==> config.mk <==
export PLATFORM = ihp-sg13g2
export DESIGN_NAME = multi_edge_detector
export DESIGN_NICKNAME = d
export VERILOG_FILES = /design/src/rtl/multi_edge_detector.sv
export SDC_FILE = /design/constraint.sdc
export NUM_CORES = 1
export LEC_CHECK = 0
export BUFFER_PORTS_ARGS = -buffer_cell sg13g2_buf_2
export CAP_MARGIN = 0
export CORE_MARGIN = 20
export CORE_UTILIZATION = 53
export DETAILED_ROUTE_END_ITERATION = 12
export GPL_ROUTABILITY_DRIVEN = 0
export GPL_TIMING_DRIVEN = 0
export PLACE_DENSITY = 0.87
export SLEW_MARGIN = 20
export SYNTH_ARGS = -nofsm -noshare
export SYNTH_HDL_FRONTEND = slang
export SYNTH_SLANG_ARGS = --single-unit
export TNS_END_PERCENT = 20
==> constraint.sdc <==
create_clock -name clk_i -period 0.89 [get_ports clk_i]
set_clock_uncertainty 0.1 [all_clocks]
set_input_delay 0.089 -clock clk_i [delete_from_list [all_inputs] [get_ports clk_i]]
set_output_delay 0.089 -clock clk_i [all_outputs]
set_load 0.01 [all_outputs]
==> src/rtl/multi_edge_detector.sv <==
// Multi-channel edge detector: synchroniser, level-tracking FSM, stretched pulses, sticky flags, irq.
// Latency: pulse_o/event_o one cycle after the synchronised level changes; irq_o one cycle later.
module multi_edge_detector #(
   parameter int CHANNELS     = 8,
   parameter int SYNC_STAGES  = 2,
   parameter int PULSE_CYCLES = 1
) (
   input  logic                  clk_i,
   input  logic                  rst_i,
   input  logic [CHANNELS-1:0]   signal_i,
   input  logic [2*CHANNELS-1:0] mode_i,
   input  logic [CHANNELS-1:0]   clear_i,
   output logic [CHANNELS-1:0]   level_o,
   output logic [CHANNELS-1:0]   pulse_o,
   output logic [CHANNELS-1:0]   event_o,
   output logic                  irq_o
);

   localparam int PW = $clog2(PULSE_CYCLES + 1);
   localparam int WW = (SYNC_STAGES > 0) ? $clog2(SYNC_STAGES + 1) : 1;

   typedef enum logic [1:0] {
      ST_INIT = 2'd0,
      ST_LOW  = 2'd1,
      ST_HIGH = 2'd2
   } state_t;

   logic [CHANNELS-1:0] sync;
   logic [WW-1:0]       warm_cnt;
   logic                warm_done;

   generate
      if (SYNC_STAGES == 0) begin : g_nosync
         assign sync = signal_i;
      end else begin : g_sync
         logic [CHANNELS-1:0] sync_q [SYNC_STAGES];

         always_ff @(posedge clk_i) begin
            if (rst_i) begin
               for (int i = 0; i < SYNC_STAGES; i++) sync_q[i] <= '0;
            end else begin
               sync_q[0] <= signal_i;
               for (int i = 1; i < SYNC_STAGES; i++) sync_q[i] <= sync_q[i-1];
            end
         end

         assign sync = sync_q[SYNC_STAGES-1];
      end
   endgenerate

   // FSMs stay in INIT until the synchroniser has flushed its reset zeros.
   assign warm_done = (warm_cnt == WW'(SYNC_STAGES));

   always_ff @(posedge clk_i) begin
      if (rst_i) begin
         warm_cnt <= '0;
      end else if (!warm_done) begin
         warm_cnt <= warm_cnt + WW'(1);
      end
   end

   always_ff @(posedge clk_i) begin
      if (rst_i) begin
         level_o <= '0;
         irq_o   <= 1'b0;
      end else begin
         level_o <= sync;
         irq_o   <= |event_o;
      end
   end

   generate
      for (genvar c = 0; c < CHANNELS; c++) begin : g_ch
         state_t        state;
         logic [PW-1:0] stretch_cnt;
         logic          event_q;
         logic          rise;
         logic          fall;
         logic          qual;

         always_comb begin
            rise = (state == ST_LOW)  &&  sync[c];
            fall = (state == ST_HIGH) && !sync[c];
            qual = (rise && mode_i[2*c]) || (fall && mode_i[2*c+1]);
         end

         // Level tracking runs in every mode so a mode change cannot create an edge.
         always_ff @(posedge clk_i) begin
            if (rst_i) begin
               state <= ST_INIT;
            end else begin
               case (state)
                  ST_INIT: if (warm_done) state <= sync[c] ? ST_HIGH : ST_LOW;
                  ST_LOW:  if (sync[c])   state <= ST_HIGH;
                  ST_HIGH: if (!sync[c])  state <= ST_LOW;
                  default:                state <= ST_INIT;
               endcase
            end
         end

         always_ff @(posedge clk_i) begin
            if (rst_i) begin
               stretch_cnt <= '0;
            end else if (qual) begin
               stretch_cnt <= PW'(PULSE_CYCLES);
            end else if (stretch_cnt != '0) begin
               stretch_cnt <= stretch_cnt - PW'(1);
            end
         end

         // A new edge outranks a simultaneous clear so no event is lost.
         always_ff @(posedge clk_i) begin
            if (rst_i) begin
               event_q <= 1'b0;
            end else begin
               event_q <= qual | (event_q & ~clear_i[c]);
            end
         end

         assign pulse_o[c] = (stretch_cnt != '0);
         assign event_o[c] = event_q;
      end
   endgenerate

endmodule

==> results.rst, run 1 <==
.. list-table::
   :header-rows: 1

   * - Metric
     - Value
   * - Run status
     - finished with violations
   * - Failing checks
     - max-fanout violations
   * - Origin of the worst min-delay path
     - mode_i[15]
   * - Initial DRC Count
     - 83
   * - Total iterations of the first detailed-routing run
     - 4
   * - I/O pin cnt
     - 59
   * - Power density relative to cell area
     - 1010 nW/um2
   * - Pins over their fanout limit
     - 1
   * - CP max stage delay
     - 0.20 ns
   * - Clock tree from TritonCTS
     - done
   * - Maximum number of pins on one net before global-route repair
     - 17
   * - Final net count
     - 429
   * - Avg Synthesized Cell Area
     - 19.8 um2
   * - Number of global-route vias before repair
     - 1918
   * - Final global-route overflow total
     - 0
   * - RR Startpoint
     - warm_cnt[1]$_SDFFE_PP0N_
   * - Die extent in y
     - 131 um
   * - Unrepaired setup endpoints after global routing
     - true
   * - CP max FO
     - 3
   * - Initial Utilization
     - 0.555
   * - Launching element of the worst setup path
     - g_ch[5].event_q$_SDFF_PP0_
   * - Width of the die
     - 131 um
   * - Placeable core area
     - 7850 um2
   * - Min Tclk post-route
     - 0.881 ns
   * - Layout Utilization
     - 0.808
   * - Antenna violations before repair
     - 0
   * - Leakage
     - 152 nW
   * - Layout overhead on the synthesized area
     - 45.7%
   * - Simple-Gate Fraction of Synth Area
     - 0.229
   * - Number of library cell types mapped by synthesis
     - 21
   * - Port buffer count
     - 57
   * - Post-CTS clock slew at the launch and capture registers of the worst setup and hold paths
     - 0.03 ns
   * - Number of instances in the synthesized netlist
     - 220
   * - Dominant combinational cell family by area after synthesis
     - simple AND/OR/NAND/NOR gates
   * - Detailed Place HPWL
     - 5950 um
   * - Fmax
     - 1130 MHz
   * - Antenna Cells
     - 0
   * - Final wirelength
     - 8510 um
   * - Buffer depth of the longest clock path
     - 2
   * - Sequential cell area
     - 2900 um2
   * - Buffering stage count on the worst path with inverters included
     - 2
   * - Final non-filler cell total
     - 398
   * - Number of remaining DRC errors
     - 0
   * - Fraction of the cycle the final worst path needs
     - 0.990
   * - CTS H-tree depth
     - 4
   * - Placed Instances
     - 341
   * - Commonest non-fill, non-tap cell in the layout
     - sg13g2_buf_2
   * - Area of the multi-input gates
     - 1260 um2
   * - CTS sink count
     - 59
   * - Final antenna-violating net count
     - 0
   * - Share of cells above drive strength 1
     - 0.241
   * - Slew Limit Headroom
     - 0.918
   * - Classification of the worst-slack hold path
     - in2reg
   * - Most frequent cells in the layout
     - sg13g2_buf_2, sg13g2_tiehi, sg13g2_dfrbpq_1
   * - Die area
     - 17100 um2
   * - Proportion of synthesized area in mux cells
     - 0
   * - Tightest Pin Transition
     - 0.207 ns
   * - Final setup fails
     - 0
   * - Classification of the worst setup path
     - reg2out
   * - Critical path cell sequence
     - buf_1 -> buf_2
   * - Slowest cell on crit path
     - sg13g2_dfrbpq_2
   * - Number of buffers created by CTS
     - 17
   * - Worst Setup End Kind
     - primary output
   * - Wire per inst
     - 21.4 um
   * - Count of fill cells added during filler insertion
     - 282
   * - Post-route cell area
     - 6340 um2
   * - Startpoint types
     - flip-flop
   * - Hold violation total from the final report
     - 0
   * - Overall Global Routing Usage
     - 0.0711
   * - Summed instance area of the synthesized netlist
     - 4350 um2
   * - Post-synthesis xor/xnor area fraction
     - 0.00334
   * - CP delay by family, top
     - flip-flops
   * - Data arrival time of the critical path
     - 0.69 ns
   * - Wire length of the first global-routing pass
     - 13000 um
   * - Via total after detailed routing
     - 1860
   * - Flops & latches, synth
     - 59
   * - Placed Instance Area
     - 5330 um2
   * - Number of pins exceeding their max-slew limit in the final report
     - 0
   * - Sequential cell area fraction in the yosys report
     - 0.664
   * - Tap Count
     - 0
   * - CP required
     - 0.70 ns
   * - Peak supply drop
     - 0.00679 V
   * - Clock tree root buffer cell
     - sg13g2_buf_4
   * - Count of synthesis-stage warnings from yosys
     - 1
   * - Mean number of vias per cell
     - 4.67
   * - # rows
     - 23
   * - Post-synthesis compound-gate area fraction
     - 0.0554
   * - Max-cap violations
     - 0
   * - Clk Latency, worst-skew pair
     - 0.33 ns
[cell usage after synthesis]
library cell     instances  area [um2]
sg13g2_inv_1             3        16.3
sg13g2_or2_1             8        72.6
sg13g2_tiehi             1        7.26
sg13g2_buf_4             1        14.5
sg13g2_xnor2_1           1        14.5
sg13g2_nor4_1            2        21.8
sg13g2_nor3_1            7        63.5
sg13g2_buf_8             1        23.6
sg13g2_a22oi_1           8        86.8
sg13g2_nor2b_1          50         454
sg13g2_nor3_2            5        81.6
sg13g2_buf_1            19         138
sg13g2_nor2_1           12        87.1
sg13g2_nand2_1           8        58.1
sg13g2_o21ai_1           8        72.6
sg13g2_dfrbpq_1         59        2890
sg13g2_nor2b_2           1        12.7
sg13g2_a21oi_1           9        81.6
sg13g2_and2_1            8        72.6
sg13g2_nand2b_1          8        72.6
sg13g2_buf_2             1        9.07
[through the flow]
stage,hold slack [ns],TNS (ns),power (mW),worst slack (ns)
finish,0.00162,0,6.42,0.00876
global route,0.0129,-0.201,6.63,-0.0410
CTS,0.00556,0,6.43,0.000607
detailed placement,0.144,-7.80,4.22,-0.457
global placement,0.141,-0.00262,4.18,-0.00262
floorplan,0.0791,0,4.08,0.129
[worst register-to-register path, stage delays in order (launching register included)]
cell and delay, ns:
sg13g2_dfrbpq_1 0.20, sg13g2_nor2b_2 0.13, sg13g2_buf_4 0.12, sg13g2_o21ai_1 0.10
sg13g2_nor2b_1 0.09
[timing repair]
| action | 4_1_cts | 5_1_grt |
|---|---|---|
| setup endpoints to repair | 26 | 19 |
| setup buffers | 2 | 2 |
| pin swaps | 0 | 6 |
| resized for setup | 4 | 8 |
| hold buffers | 33 | 0 |
| endpoints found under the hold margin | 29 | 0 |
[per-layer routing]
metal	wire [um]	part of all wire	track usage	vias up
Metal1	-	-	-	1041
Metal2	5270	0.62	0.203	794
Metal3	3120	0.37	0.0959	25
Metal4	126	0.015	0	0
Metal5	0	0	0	-
[cell families (layout without fill, tap and decap cells)]
logic type             after synthesis  count (layout)
AND/OR/NAND/NOR                    109             109
flip-flops                          59              59
AO/OA/AOI/OAI                       25              25
buffers and inverters               25             145
other                                1              59
XOR/XNOR                             1               1
[state kept, by name (all words and copies together), names as in the netlist]
signal and cells:
irq_o 1, g_sync.sync_q 16, g_ch.stretch_cnt 8, g_ch.event_q 8, warm_cnt 2, level_o 8
g_ch.state 16
[power by group]
part           internal (mW)  switching [mW]
Combinational          0.279           0.208
Clock                   1.37           0.754
Sequential              3.76          0.0580
Total                   5.40            1.02
[layout make-up]
cell class,count,share of cell area
Clock buffer,17,0.0618
Inverter,3,0.00258
Buffer,20,0.0269
Timing Repair Buffer,100,0.180
Clock inverter,5,0.00429
Tie cell,59,0.0675
Sequential cell,59,0.458
Multi-Input combinational cell,135,0.199
[path summary, 6_finish.rpt]
path | end | slack, ns | depth (start not counted)
hold reg to reg | g_sync.sync_q[0][11]$_SDFF_PP0_ | 0.16 | 1
setup / recovery | event_o[5] | 0.009 | 2
hold / removal | g_ch[7].stretch_cnt$_SDFF_PP0_ | 0.002 | 4
setup reg to reg | g_ch[5].state[1]$_SDFFE_PP0P_ | 0.02 | 4
Note: power is estimated with default switching activity, not from simulation.
==> run 2: changes to the inputs <==
--- a/config.mk
+++ b/config.mk
@@ -8,11 +8,11 @@
 export BUFFER_PORTS_ARGS = -buffer_cell sg13g2_buf_2
 export CAP_MARGIN = 0
 export CORE_MARGIN = 20
-export CORE_UTILIZATION = 53
+export CORE_UTILIZATION = 48
 export DETAILED_ROUTE_END_ITERATION = 12
 export GPL_ROUTABILITY_DRIVEN = 0
 export GPL_TIMING_DRIVEN = 0
-export PLACE_DENSITY = 0.87
+export PLACE_DENSITY = 0.83
 export SLEW_MARGIN = 20
 export SYNTH_ARGS = -nofsm -noshare
 export SYNTH_HDL_FRONTEND = slang
==> constraint.sdc (replaced) <==
create_clock -name clk_i -period 0.8 [get_ports clk_i]
set_clock_uncertainty 0.1 [all_clocks]
set_input_delay 0.08 -clock clk_i [delete_from_list [all_inputs] [get_ports clk_i]]
set_output_delay 0.08 -clock clk_i [all_outputs]
set_load 0.01 [all_outputs]
==> results.rst, run 2 (same netlist as run 1, synthesis figures left out) <==
.. list-table::
   :header-rows: 1

   * - Metric
     - Value
   * - Unrepaired setup endpoints after global routing
     - true
   * - Startpoint types
     - flip-flop
   * - CTS sink count
     - 59
   * - Clock tree root buffer cell
     - sg13g2_buf_4
   * - Initial DRC Count
     - 99
   * - Antenna Cells
     - 0
   * - Mean number of vias per cell
     - 4.60
   * - Layout overhead on the synthesized area
     - 49.7%
   * - Post-CTS clock slew at the launch and capture registers of the worst setup and hold paths
     - 0.03 ns
   * - Detailed-routing wirelength on Metal2
     - 4940 um
   * - Via total after detailed routing
     - 1873
   * - Clk Latency, worst-skew pair
     - 0.33 ns
   * - Placed Instances
     - 341
   * - Placed Instance Area
     - 5330 um2
   * - Most frequent cells in the layout
     - sg13g2_tiehi, sg13g2_buf_2, sg13g2_nor2b_1, sg13g2_dfrbpq_1, sg13g2_dlygate4sd3_1
   * - Number of remaining DRC errors
     - 0
   * - Width of the die
     - 135 um
   * - Detailed Place HPWL
     - 5640 um
   * - Die area
     - 18300 um2
   * - Number of global-route vias before repair
     - 1986
   * - Post-route cell area
     - 6510 um2
   * - Final global-route overflow total
     - 0
   * - Final setup fails
     - 29
   * - Die extent in y
     - 135 um
   * - Total negative setup slack
     - -1.40 ns
   * - Total iterations of the first detailed-routing run
     - 4
   * - Final antenna-violating net count
     - 0
   * - Final wirelength
     - 8330 um
   * - Min Tclk post-route
     - 0.918 ns
   * - Data arrival time of the critical path
     - 1.01 ns
   * - Hold Slack
     - 0.0111 ns
   * - Hold violation total from the final report
     - 0
   * - Wire per inst
     - 20.5 um
   * - Placeable core area
     - 8620 um2
   * - Worst Setup End Kind
     - flip-flop
   * - Overall Global Routing Usage
     - 0.0670
   * - Run status
     - finished with violations
   * - Worst Slack Setup Final
     - -0.118 ns
   * - Classification of the worst-slack hold path
     - in2reg
   * - Regs by FF count
     - g_ch.state: 16 flops, g_sync.sync_q: 16 flops
   * - Pins over their fanout limit
     - 1
   * - Classification of the worst setup path
     - reg2reg
   * - Metal3 WL
     - 3270 um
   * - Peak supply drop
     - 0.0104 V
   * - CTS H-tree depth
     - 4
   * - Slew Limit Headroom
     - 0.915
   * - Fraction of the cycle the final worst path needs
     - 1.15
   * - Antenna violations before repair
     - 0
   * - Share of cells above drive strength 1
     - 0.243
   * - CP required
     - 0.89 ns
   * - Commonest non-fill, non-tap cell in the layout
     - sg13g2_tiehi
   * - Highest signal layer in the routed design
     - Metal4
   * - Max-cap violations
     - 0
   * - Initial Utilization
     - 0.505
   * - Number of pins exceeding their max-slew limit in the final report
     - 0
   * - Tightest Pin Transition
     - 0.212 ns
   * - Maximum number of pins on one net before global-route repair
     - 17
   * - I/O pin cnt
     - 59
   * - Fmax
     - 1090 MHz
   * - Tap Count
     - 0
   * - Wire length of the first global-routing pass
     - 12900 um
   * - Leakage
     - 186 nW
   * - CP max FO
     - 3
   * - Clock tree from TritonCTS
     - done
   * - # rows
     - 24
   * - Number of buffers created by CTS
     - 17
   * - Failing checks
     - max-fanout violations, negative setup slack
   * - Buffer depth of the longest clock path
     - 2
   * - Final non-filler cell total
     - 407
   * - Metal4 Routed Length
     - 119 um
   * - Final net count
     - 438
   * - Port buffer count
     - 57
   * - Power density relative to cell area
     - 1100 nW/um2
run 2: cell types whose count changed in the layout (fill, tap and decap cells not counted), moves of 2 or more:
| cell | before | now |
|---|---|---|
| sg13g2_buf_8 | 17 | 23 |
| sg13g2_buf_1 | 23 | 28 |
| sg13g2_buf_2 | 61 | 58 |
| sg13g2_dlygate4sd3_1 | 33 | 35 |
run 2: power breakdown:
part           internal [mW]  total (mW)  switching (mW)
clock network           1.52        2.35           0.826
logic                  0.346       0.587           0.241
registers               4.18        4.24          0.0610
run 2: path summary, 6_finish.rpt:
| check | from | to | slack (ns) | depth (start not counted) |
|---|---|---|---|---|
| max | warm_cnt[1]$_SDFFE_PP0N_ | g_ch[2].state[0]$_SDFFE_PP0P_ | -0.12 | 4 |
| min | rst_i | g_ch[3].stretch_cnt$_SDFF_PP0_ | 0.01 | 4 |
| max reg2reg | warm_cnt[1]$_SDFFE_PP0N_ | g_ch[2].state[0]$_SDFFE_PP0P_ | -0.12 | 4 |
| min reg2reg | g_sync.sync_q[0][7]$_SDFF_PP0_ | g_sync.sync_q[0][15]$_SDFF_PP0_ | 0.16 | 1 |
run 2: stage by stage:
stage | setup WS, ns | total power, mW | util
final | -0.118 | 7.18 | 0.755
after floorplan | 0.0387 | 4.54 | -
after CTS | -0.0500 | 7.18 | 0.747
after global routing | -0.123 | 7.41 | 0.755
after detailed placement | -0.528 | 4.69 | 0.618
after global placement | -0.0903 | 4.66 | 0.613
run 2: area by class of cell:
class | instances | area (um2)
clock buffers | 17 | 392
flip-flops and latches | 59 | 2910
tie cells | 59 | 428
inverters | 3 | 16.3
plain buffers | 19 | 165
repair buffers | 110 | 1320
multi-input cells | 135 | 1260
clock inverters | 5 | 27.2
fillers | 363 | 2110
run 2: routing by layer:
metal | up-vias | track usage
Metal1 | 1059 | -
Metal2 | 795 | 0.186
Metal3 | 19 | 0.0933
Metal4 | 0 | 0
Metal5 | - | 0
run 2: worst max-delay path, cell delays in order, from the launching register on:
cell and delay (ns):
sg13g2_dfrbpq_2 0.19, sg13g2_nor2b_2 0.17, sg13g2_buf_1 0.12, sg13g2_o21ai_1 0.10
sg13g2_nor3_1 0.11
run 2: repair_timing:
action,CTS,global route
hold endpoints to repair,30,0
setup buffers,12,0
pin swaps,9,1
endpoints found under the setup margin,40,40
hold buffers,35,0
resized for setup,11,9
==> run 3: changes to the inputs <==
--- a/config.mk
+++ b/config.mk
@@ -7,6 +7,7 @@
 export LEC_CHECK = 0
 export BUFFER_PORTS_ARGS = -buffer_cell sg13g2_buf_2
 export CAP_MARGIN = 0
+export CORE_ASPECT_RATIO = 2
 export CORE_MARGIN = 20
 export CORE_UTILIZATION = 48
 export DETAILED_ROUTE_END_ITERATION = 12
==> results.rst, run 3 (same netlist as run 1, synthesis figures left out) <==
.. list-table::
   :header-rows: 1

   * - Metric
     - Value
   * - Total iterations of the first detailed-routing run
     - 4
   * - Clock network fraction of total power
     - 0.329
   * - Placeable core area
     - 8570 um2
   * - Hold violation total from the final report
     - 0
   * - Number of remaining DRC errors
     - 0
   * - Final net count
     - 430
   * - Slew Limit Headroom
     - 0.921
   * - Area of the multi-input gates
     - 1280 um2
   * - Layout Utilization
     - 0.748
   * - Run status
     - finished with violations
   * - Max-cap violations
     - 0
   * - Tightest Pin Transition
     - 0.199 ns
   * - Share of cells above drive strength 1
     - 0.256
   * - Final global-route overflow total
     - 0
   * - Antenna violations before repair
     - 0
   * - Total Power
     - 7.16 mW
   * - Die area
     - 18700 um2
   * - Most frequent cells in the layout
     - sg13g2_tiehi, sg13g2_buf_2, sg13g2_nor2b_1
   * - Origin of the worst min-delay path
     - mode_i[14]
   * - Number of buffers created by CTS
     - 17
   * - Fraction of the cycle the final worst path needs
     - 1.08
   * - Die extent in y
     - 175 um
   * - Leakage
     - 186 nW
   * - Wire per inst
     - 21.4 um
   * - Final setup fails
     - 26
   * - Tap Count
     - 0
   * - Clock tree root buffer cell
     - sg13g2_buf_4
   * - Failing checks
     - max-fanout violations, negative setup slack
   * - Peak supply drop
     - 0.0156 V
   * - Initial Utilization
     - 0.507
   * - Worst Setup End Kind
     - primary output
   * - CP max FO
     - 2
   * - Port buffer count
     - 57
   * - Worst Slack Setup Final
     - -0.0611 ns
   * - Sequential cell area
     - 2910 um2
   * - Placed Instances
     - 341
   * - Count of cells along the worst register-to-register path
     - 4
   * - Number of pins exceeding their max-slew limit in the final report
     - 0
   * - Final wirelength
     - 8550 um
   * - Endpoint, Worst Hold
     - g_ch[7].stretch_cnt$_SDFF_PP0_
   * - # rows
     - 34
   * - Commonest non-fill, non-tap cell in the layout
     - sg13g2_tiehi
   * - Switching power summed over all nets
     - 1.13 mW
   * - Initial DRC Count
     - 80
   * - Layout overhead on the synthesized area
     - 47.4%
   * - Final non-filler cell total
     - 399
   * - Antenna Cells
     - 0
   * - Relative contribution of combinational cells to total power
     - 0.078
   * - Startpoint types
     - flip-flop
   * - Number of global-route vias before repair
     - 1921
   * - Via total after detailed routing
     - 1864
   * - Clock tree from TritonCTS
     - done
   * - CTS sink count
     - 59
   * - Maximum number of pins on one net before global-route repair
     - 17
   * - CP required
     - 0.62 ns
   * - Classification of the worst-slack hold path
     - in2reg
   * - Cell-internal power
     - 6.03 mW
   * - Total negative setup slack
     - -0.633 ns
   * - Worst setup timing slack at the placement stage
     - -0.543 ns
   * - Fmax
     - 1160 MHz
   * - Overall Global Routing Usage
     - 0.0679
   * - Unrepaired setup endpoints after global routing
     - true
   * - Number of cells on the worst hold path
     - 4
   * - Seq pwr share
     - 0.593
   * - Clk Latency, worst-skew pair
     - 0.33 ns
   * - Critical R2R Capture
     - g_ch[1].state[0]$_SDFFE_PP0P_
   * - Classification of the worst setup path
     - reg2out
   * - Mean number of vias per cell
     - 4.67
   * - Regs by FF count
     - g_ch.state: 16 flops, g_sync.sync_q: 16 flops
   * - Reg-to-reg slack, setup
     - -0.05 ns
   * - CTS H-tree depth
     - 4
   * - I/O pin cnt
     - 59
   * - Power density relative to cell area
     - 1120 nW/um2
   * - Data arrival time of the critical path
     - 0.68 ns
   * - Post-CTS clock slew at the launch and capture registers of the worst setup and hold paths
     - 0.03 ns
   * - Detailed Place HPWL
     - 6010 um
   * - Pins over their fanout limit
     - 1
   * - Final antenna-violating net count
     - 0
   * - Switching part of the total power
     - 0.158
   * - Wire length of the first global-routing pass
     - 13000 um
   * - Count of fill cells added during filler insertion
     - 369
   * - RR Startpoint
     - warm_cnt[1]$_SDFFE_PP0N_
   * - Width of the die
     - 107 um
   * - Buffer depth of the longest clock path
     - 2
   * - Min Tclk post-route
     - 0.861 ns
==> run 3: cell count changes in the layout (fill, tap and decap cells not counted), sizes merged <==
| cell | change |
|---|---|
| dlygate4sd3 | -3 |
| buf | -5 |
==> run 3: worst max-delay path, stage by stage (launching register included) <==
cell and delay, ns:
sg13g2_dfrbpq_2 0.19, sg13g2_buf_1 0.08, sg13g2_buf_2 0.09
==> run 3: area by class of cell <==
cell class,count,share of cell area
clock buffers,17,0.0611
repair buffers,103,0.188
plain buffers,18,0.0243
tie cells,59,0.0668
multi-input cells,135,0.199
clock inverters,5,0.00424
inverters,3,0.00255
flip-flops and latches,59,0.454
==> run 3: timing repair <==
action                                 4_1_cts  5_1_grt
gates resized for setup                     13        8
hold buffers                                32        0
setup endpoints to repair                   40       45
setup buffers                                5        3
endpoints found under the hold margin       30        0
pin swaps                                    7        5
==> run 3: routing by layer <==
metal | wire length, um | global-route usage | vias to the layer above
Metal4 | 91 | 0 | 0
Metal3 | 2830 | 0.0809 | 22
Metal1 | - | - | 1048
Metal5 | 0 | 0 | -
Metal2 | 5630 | 0.203 | 794
==> run 3: worst max path at each step <==
| stage | cells after the start | slack, ns | end | from |
|---|---|---|---|---|
| after floorplan | 3 | 0.04 | g_ch[3].state[0]$_SDFFE_PP0P_ | warm_cnt[1]$_SDFFE_PP0N_ |
| after global placement | 3 | -0.1 | g_ch[6].state[0]$_SDFFE_PP0P_ | warm_cnt[1]$_SDFFE_PP0N_ |
| after detailed placement | 7 | -0.54 | g_sync.sync_q[0][14]$_SDFF_PP0_ | rst_i |
| after CTS | 2 | -0.06 | event_o[0] | g_ch[0].event_q$_SDFF_PP0_ |
| after global routing | 2 | -0.11 | event_o[1] | g_ch[1].event_q$_SDFF_PP0_ |
| final | 2 | -0.06 | event_o[1] | g_ch[1].event_q$_SDFF_PP0_ |
==> run 3: per-stage QoR <==
stage                     area (um2)  hold WS (ns)
after floorplan                 4770        0.0701
after global placement          5290         0.133
final                           6410       0.00896
after detailed placement        5330         0.127
after global routing            6410       0.00845
after CTS                       6350       0.00832
==> run 3: power groups by stage <==
stage                     Clock [mW]  Combinational, mW  Sequential (mW)
after floorplan                    0              0.280             4.26
after global placement             0              0.388             4.27
after detailed placement           0              0.410             4.28
after CTS                       2.39              0.533             4.24
after global routing            2.53              0.609             4.26
final                           2.36              0.558             4.25
